**config.mk**
```make
export PLATFORM = asap7
export DESIGN_NAME = clk_shifter
export DESIGN_NICKNAME = d
export VERILOG_FILES = /design/src/rtl/clk_shifter.sv
export SDC_FILE = /design/constraint.sdc
export NUM_CORES = 1
export LEC_CHECK = 0
export BUFFER_PORTS_ARGS = -buffer_cell BUFx2_ASAP7_75t_R
export CAP_MARGIN = 20
export CELL_PAD_IN_SITES_DETAIL_PLACEMENT = 1
export CELL_PAD_IN_SITES_GLOBAL_PLACEMENT = 1
export CORE_ASPECT_RATIO = 0.8
export CORE_MARGIN = 1.2
export CORE_UTILIZATION = 41
export CORNER = TC
export DETAILED_ROUTE_END_ITERATION = 7
export PLACE_DENSITY_LB_ADDON = 0.08
export SLEW_MARGIN = 20
export SYNTH_ARGS = -nofsm -noshare
export SYNTH_HDL_FRONTEND = slang
export SYNTH_SLANG_ARGS = --single-unit
```
**constraint.sdc**
```tcl
# times in ps, capacitances in fF
create_clock -name clk_i -period 260 [get_ports clk_i]
set_input_delay 26 -clock clk_i [delete_from_list [all_inputs] [get_ports clk_i]]
set_output_delay 26 -clock clk_i [all_outputs]
set_load 2 [all_outputs]
```
**src/rtl/clk_shifter.sv**
```systemverilog
// clk_shifter: bit-serial shift engine driven by clk_gen's clk_posedge strobe.
// Shifts a 1..8 bit frame out on sdo_o (MSB- or LSB-first) and, when the
// receive path is built, captures the same number of bits from sdi_i.
//
// Build option: define CLK_SHIFT_RX_EN to build the receive path
// (rx_shift/rx_byte, sdi_i sampled, DATA reads return rx_byte). Without it
// DATA reads return the last byte accepted by a DATA write.
//
// Ports:
//   clk_i, rst_i        system clock, synchronous active-high reset
//   stb_i, we_i, adr_i  register bus strobe / write enable / address [5:2]
//   dat_i, dat_o, ack_o write data, registered read data, 1-cycle ack
//   clk_posedge         serial clock rising-edge strobe from clk_gen
//   sdi_i, sdo_o        serial data in / out
//   sclk_en_o           pad gate for the serial clock, high while busy
module clk_shifter (
  input  logic       clk_i,
  input  logic       rst_i,
  input  logic       stb_i,
  input  logic       we_i,
  input  logic [5:2] adr_i,
  input  logic [7:0] dat_i,
  output logic [7:0] dat_o,
  output logic       ack_o,
  input  logic       clk_posedge,
  input  logic       sdi_i,
  output logic       sdo_o,
  output logic       sclk_en_o
);
  localparam logic [3:0] CLK_SHIFT_STATUS = 4'h0;
  localparam logic [3:0] CLK_SHIFT_DATA   = 4'h1;
  localparam logic [3:0] CLK_SHIFT_CNT    = 4'h2;

  typedef enum logic [1:0] {ST_IDLE, ST_SHIFT, ST_DONE} state_t;

  state_t      state_q, state_d;
  logic        ack_q, ack_d;
  logic [7:0]  dat_q, dat_d;
  logic        lsb_first_q, lsb_first_d;
  logic [3:0]  cnt_q, cnt_d;
  logic        done_q, done_d;
  logic        ovr_q, ovr_d;
  logic [7:0]  tx_q, tx_d;
  logic [3:0]  bit_cnt_q, bit_cnt_d;
  logic        lsb_lat_q, lsb_lat_d;
  logic        sdo_q, sdo_d;
  logic [7:0]  data_rd;

  logic        acc, busy, cur_bit;
  logic [3:0]  eff_cnt;

`ifdef CLK_SHIFT_RX_EN
  logic [7:0]  rx_shift_q, rx_shift_d;
  logic [7:0]  rx_byte_q, rx_byte_d;
  assign data_rd = rx_byte_q;
`else
  logic [7:0]  wr_byte_q, wr_byte_d;
  logic        unused_sdi;
  assign unused_sdi = sdi_i;
  assign data_rd    = wr_byte_q;
`endif

  // Strobes landing on the ack cycle are dropped.
  assign acc     = stb_i & ~ack_q;
  assign busy    = (state_q != ST_IDLE);
  assign cur_bit = lsb_lat_q ? tx_q[0] : tx_q[7];
  // 0 and anything above 8 both mean a full byte.
  assign eff_cnt = (cnt_q == 4'd0 || cnt_q > 4'd8) ? 4'd8 : cnt_q;

  always_comb begin
    state_d     = state_q;
    ack_d       = acc;
    dat_d       = 8'h00;
    lsb_first_d = lsb_first_q;
    cnt_d       = cnt_q;
    done_d      = done_q;
    ovr_d       = ovr_q;
    tx_d        = tx_q;
    bit_cnt_d   = bit_cnt_q;
    lsb_lat_d   = lsb_lat_q;
    sdo_d       = sdo_q;
`ifdef CLK_SHIFT_RX_EN
    rx_shift_d  = rx_shift_q;
    rx_byte_d   = rx_byte_q;
`else
    wr_byte_d   = wr_byte_q;
`endif

    if (acc && !we_i) begin
      case (adr_i)
        CLK_SHIFT_STATUS: dat_d = {4'h0, ovr_q, done_q, lsb_first_q, busy};
        CLK_SHIFT_DATA:   dat_d = data_rd;
        CLK_SHIFT_CNT:    dat_d = {4'h0, cnt_q};
        default:          dat_d = 8'h00;
      endcase
    end

    if (acc && we_i) begin
      case (adr_i)
        CLK_SHIFT_STATUS: begin
          lsb_first_d = dat_i[1];
          if (dat_i[2]) done_d = 1'b0;
          if (dat_i[3]) ovr_d  = 1'b0;
        end
        CLK_SHIFT_DATA: begin
          if (busy) begin
            ovr_d = 1'b1;
          end else begin
            tx_d      = dat_i;
            bit_cnt_d = eff_cnt;
            lsb_lat_d = lsb_first_q;  // bit order frozen for this frame
            state_d   = ST_SHIFT;
`ifdef CLK_SHIFT_RX_EN
            rx_shift_d = 8'h00;       // short frames must not inherit old bits
`else
            wr_byte_d  = dat_i;
`endif
          end
        end
        CLK_SHIFT_CNT: cnt_d = dat_i[3:0];
        default: ;
      endcase
    end

    // Placed after the bus write so a DONE-cycle set beats a W1C of done.
    case (state_q)
      ST_SHIFT: begin
        sdo_d = cur_bit;  // remembered so sdo_o holds after the frame
        if (clk_posedge) begin
          tx_d      = lsb_lat_q ? {1'b0, tx_q[7:1]} : {tx_q[6:0], 1'b0};
          bit_cnt_d = bit_cnt_q - 4'd1;
`ifdef CLK_SHIFT_RX_EN
          // MSB-first fills from bit 0 so short frames end right-aligned.
          rx_shift_d = lsb_lat_q ? {sdi_i, rx_shift_q[7:1]} : {rx_shift_q[6:0], sdi_i};
`endif
          if (bit_cnt_q == 4'd1) state_d = ST_DONE;
        end
      end
      ST_DONE: begin
        done_d  = 1'b1;
        state_d = ST_IDLE;
`ifdef CLK_SHIFT_RX_EN
        rx_byte_d = rx_shift_q;
`endif
      end
      default: ;
    endcase
  end

  always_ff @(posedge clk_i) begin
    if (rst_i) begin
      state_q     <= ST_IDLE;
      ack_q       <= 1'b0;
      dat_q       <= 8'h00;
      lsb_first_q <= 1'b0;
      cnt_q       <= 4'h0;
      done_q      <= 1'b0;
      ovr_q       <= 1'b0;
      tx_q        <= 8'h00;
      bit_cnt_q   <= 4'h0;
      lsb_lat_q   <= 1'b0;
      sdo_q       <= 1'b0;
`ifdef CLK_SHIFT_RX_EN
      rx_shift_q  <= 8'h00;
      rx_byte_q   <= 8'h00;
`else
      wr_byte_q   <= 8'h00;
`endif
    end else begin
      state_q     <= state_d;
      ack_q       <= ack_d;
      dat_q       <= dat_d;
      lsb_first_q <= lsb_first_d;
      cnt_q       <= cnt_d;
      done_q      <= done_d;
      ovr_q       <= ovr_d;
      tx_q        <= tx_d;
      bit_cnt_q   <= bit_cnt_d;
      lsb_lat_q   <= lsb_lat_d;
      sdo_q       <= sdo_d;
`ifdef CLK_SHIFT_RX_EN
      rx_shift_q  <= rx_shift_d;
      rx_byte_q   <= rx_byte_d;
`else
      wr_byte_q   <= wr_byte_d;
`endif
    end
  end

  assign dat_o     = dat_q;
  assign ack_o     = ack_q;
  assign sclk_en_o = busy;
  // Live bit while shifting; last shifted bit otherwise.
  assign sdo_o     = (state_q == ST_SHIFT) ? cur_bit : sdo_q;

endmodule

```
* Yosys cells after proc, flatten, opt, wreduce, memory -nomap -nowiden
Cells that the tools add are included.
** Cells by class
- Equality and inequality tests :: 7
- Bitwise logic cells :: 4
- Reductions and logical operators :: 17
- Muxes and demuxes :: 28
- Add/sub/neg operators :: 1
- $lt $le $gt $ge :: 1
** Operators with widths (number)
- $mux W8 :: 6
- $mux W4 :: 6
- $pmux W8 S3 :: 1
- $mux W2 :: 5
- $reduce_bool A2 Y1 :: 5
- $eq A4 B1 Y1 const B :: 2
- $logic_not A4 Y1 :: 2
- $mux W1 :: 8
- $reduce_and A3 Y1 :: 2
- $eq A4 B2 Y1 const B :: 1
- $gt A4 B4 Y1 const B :: 1
- $ne A2 B2 Y1 const B :: 2
- $pmux W2 S2 :: 1
- $reduce_and A2 Y1 :: 2
- $reduce_and A4 Y1 :: 1
- $sub A4 B1 Y4 const B :: 1
- $not A1 Y1 :: 3
- $eq A2 B1 Y1 const B :: 1
- $eq A2 B2 Y1 const B :: 1
- $logic_and A1 B1 Y1 :: 2
- $pmux W1 S2 :: 1
- $reduce_or A2 Y1 :: 1
- $and A1 B1 Y1 :: 1
- $logic_not A1 Y1 :: 1
- $logic_or A1 B1 Y1 :: 1
** Word-level totals
- Output and inout port bits :: 11
- Bits in registers :: 40
- Logic and storage cells :: 70

* Depth between registers and ports, before layout
- Depth in word-level cells :: 8
- Depth in mapped cells :: 7
- Gate-level depth less buffers :: 5

* Worst setup path after synthesis
No wires, ideal clock.
- Path type :: flip-flop to flip-flop
- Start :: register ack_q, in the netlist ack_o
- End :: register wr_byte_q[1], in the netlist data_rd[1]
- Setup slack :: 6.1 ps
- Arrival time :: 235.9 ps
- Required time :: 242.0 ps
- Library setup time :: 18.0 ps
- Clock period less this slack :: 253.9 ps
- Stages on the path, launching flop included :: 6
- Cells stage by stage :: DFFHQNx1 -> AND3x1 -> AND5x1 -> BUFx2 -> OA21x2 -> OA21x2
** On the way
- Cells in the longest elaborated chain, start to end :: 4
** Ends and longest elaborated chain
- from (decl) :: line 37 : logic ack_q, ack_d;
- from (signal assigned) :: line 171 : ack_q <= ack_d;
- $not A1 Y1 :: line 64 : assign acc = stb_i & ~ack_q;
- $and A1 B1 Y1 :: line 64
- $logic_and A1 B1 Y1 :: line 98 : if (acc && we_i) begin
- $reduce_and A3 Y1 (no source line)
- to (signal assigned) :: line 185 : wr_byte_q <= wr_byte_d;
- to (decl) :: line 57 : logic [7:0] wr_byte_q, wr_byte_d;
No other way between the ends.
A chain may end at the register's enable or synchronous reset.

* Worst setup path in the final report
- Start :: register tx_q[7]
- End :: output port sdo_o
** On the way
- Cells in the longest elaborated chain, start to end :: 2
** Ends and longest elaborated chain
- from (decl) :: line 43 : logic [7:0] tx_q, tx_d;
- from (signal assigned) :: line 177 : tx_q <= tx_d;
- $mux W1 :: line 66 : assign cur_bit = lsb_lat_q ? tx_q[0] : tx_q[7];
- $mux W1
- to (decl) :: line 27 : output logic sdo_o,
No other way between the ends.

==> metrics.txt <==
status complete, but fails checks; failing checks negative setup slack; Tot GR Track Use 0.0660; Worst setup EP type primary output; total CTS buffers 5; Synth warnings 1; cells after synthesis 241; clock sink total 40; DRT antenna net count 0; Final setup viols 1; mapped cell area about 30 sq um; # nets final 298; CP Data Required Time roughly 230 ps; Min-Delay Path Class in -> reg; Max Clk Rate ~3800 MHz; Initial Util 0.436; largest net degree at the start of global routing 37; post-synthesis average cell area 0.125 sq um; maxcap violations 0; power density over cell area roughly 10000 nW/um^2; total routed wirelength 635 um; setup ws final -1.78 ps; Final Hold Viols 0; Compound-Gate Fraction of Synth Area 0.193; post-synthesis xor/xnor area fraction 0; RSZ-0062 raised after global routing yes; fin cells 335; largest family of logic cells by synthesized area simple AND/OR/NAND/NOR gates; Design Area, Final ~36 sq um; filler instances a little under 500; part of the cycle the worst path needs 1.01; Worst Max-Slew Pin Slew 98.8 ps; Slew headroom 0.691; first-pass GRT wire length between 1 and 1.5 mm; grt ovf 0; number of synthesized register bits 40; initial DRC count 45; root buffer cell BUFx2; vias in the first global route 2175; Placed Area approximately 33 sq um; routed len/inst 1.90 um; area delta synth->final 17.7%; routed vias 2256; Final Critical Period 262 ps; Longest Clk Path Bufs 2; port buffer count 27; critical path's slowest cell DFFHQNx1; sequential fraction of the synthesis area 0.386; worst skew pair latency 55 ps; Residual DRC 0; simple-gate share of the synthesized area 0.322; Setup TNS Final -1.78 ps; DRT Pass-1 Iters 3; VDD IR max 2.91 mV; Final GP Congestion 0.525; CP max stage delay 65 ps; core area 69.3 sq um; Setup Skew roughly 5.4 ps; Die Width 12.0 um; LEAKAGE 33.6 nW; antenna fix cells 0; critical path arrival 236 ps; Buf/Inv on CP 1; adder-cell share of the synthesized area 0; I/O pin cnt 29; Placed Cells 316; Worst Hold Depth 4; most common flop cell mapped by yosys DFFHQNx1; vias per inst 6.73; Startpoint Class flop; Setup CP Type reg -> out; Top delay family on crit path simple AND/OR/NAND/NOR gates; sequence of cells on the critical path AND2x2 -> AO21x1 -> OR3x1 -> NAND2x1 -> BUFx3; worst reg2reg path depth 4; ys async rst share 0; CTS tree done; Crit Path Max Fanout 3; Slew Limit Fails 0; H-tree Lvls 2; Critical Path Stages 5; Cell variety after synth 27; Rows 27; syn_nets between 200 and 300; layout cell share with drive strength beyond 1 0.335; die height between 10 and 15 um; Finished Core Util 0.513; die area 121 sq um; clk slew on worst S/H paths 41 ps; hpwl dp 467 um
per-layer routing:
layer  vias up  wire, um  track usage
M1         922         -            -
M2        1235       288        0.156
M3          79       293        0.127
M4          20        34       0.0203
M5           0        18       0.0167
M6           0         0            0
M7           -         0            0
worst paths after layout:
| kind | start | to | slack, ps |
|---|---|---|---|
| max | tx_q[7] | sdo_o | -2 |
| min | dat_i[4] | data_rd[4] | 2 |
| max reg2reg | ack_o | tx_q[1] | 7 |
| min reg2reg | data_rd[5] | dat_o[5] | 50 |
worst min-delay path, delay by kind of cell:
family | cells | cell delay, ps
compound gates | 1 | 11
buf+inv | 3 | 42
where the power goes:
group / switching (mW) / total (mW) / leakage (nW) / internal [mW]
Sequential: 0.00153 / 0.184 / 8.76 / 0.183
Combinational: 0.0173 / 0.0305 / 23.4 / 0.0132
Clock: 0.0648 / 0.140 / 1.44 / 0.0753
Total: 0.0837 / 0.355 / 33.6 / 0.271
final cells by class:
type | count | area [sq um] | share of cell area
multi-input cells | 149 | 15.7 | 0.443
clock inverters | 1 | 0.0729 | 0.00205
inverters | 34 | 1.52 | 0.0427
repair buffers | 50 | 3.97 | 0.112
clock buffers | 7 | 1.01 | 0.0283
flip-flops and latches | 40 | 11.7 | 0.328
well taps | 54 | 1.57 | 0.0443
per-stage QoR:
step / total power [mW] / setup WS [ps] / hold WS, ps
floorplan: 0.211 / 6.10 / 28.6
global placement: 0.220 / 7.33 / 52.4
detailed placement: 0.220 / 7.55 / 52.1
CTS: 0.356 / -6.04 / 1.56
global route: 0.363 / -14.9 / 0.726
finish: 0.355 / -1.78 / 2.42
registers in the layout (all words and copies together), names as in the netlist:
signal       count
dat_o            8
data_rd          8
tx_q             8
bit_cnt_q        4
cnt_q            4
state_q          2
ack_o            1
done_q           1
lsb_first_q      1
lsb_lat_q        1
ovr_q            1
sdo_q            1
logic make-up after synthesis:
kind of cell           count (synthesis)
AOI/OAI and AO/OA                     53
buffers and inverters                 52
DFF                                   40
and+or+nand+nor                       96
cells in the mapped netlist, types with 2 or more instances:
library cell / instances / share of area
AND2x2: 10 / 0.029
AND5x1: 3 / 0.012
AOI21x1: 8 / 0.031
NAND2x1: 11 / 0.032
BUFx6f: 2 / 0.0097
OA211x2: 10 / 0.039
AO21x1: 18 / 0.052
NOR2x1: 9 / 0.026
AND4x1: 7 / 0.024
OR3x1: 11 / 0.032
DFFHQNx1: 40 / 0.39
AOI211x1: 2 / 0.012
OR5x1: 3 / 0.012
AND3x1: 9 / 0.026
OA21x2: 10 / 0.034
OAI22x1: 2 / 0.0097
INVx1: 33 / 0.048
BUFx2: 15 / 0.036
OR4x1: 22 / 0.074
NAND3x1: 9 / 0.048
layout by cell type, fill, tap and decap left out, drive strengths merged:
| cell | count |
|---|---|
| AND2 | 11 |
| DFFHQN | 40 |
| OR5 | 3 |
| AOI211 | 2 |
| AO21 | 18 |
| OR4 | 22 |
| OR3 | 11 |
| OAI22 | 2 |
| AOI21 | 8 |
| INV | 35 |
| AND5 | 3 |
| OA31 | 1 |
| AND4 | 7 |
| BUF | 57 |
| NOR2 | 9 |
| NAND2 | 11 |
| AOI22 | 1 |
| OR2 | 1 |
| AND3 | 9 |
| OA21 | 10 |
| OAI21 | 1 |
| OA211 | 10 |
| NAND3 | 9 |
timing repair:
action	in CTS	in global routing
pin swaps	2	2
resized for setup	1	2
hold buffers	9	1
cloned	0	0
endpoints found under the setup margin	1	10
hold endpoints to repair	12	1
setup buffers	1	0
(Power assumes the default switching activity.)
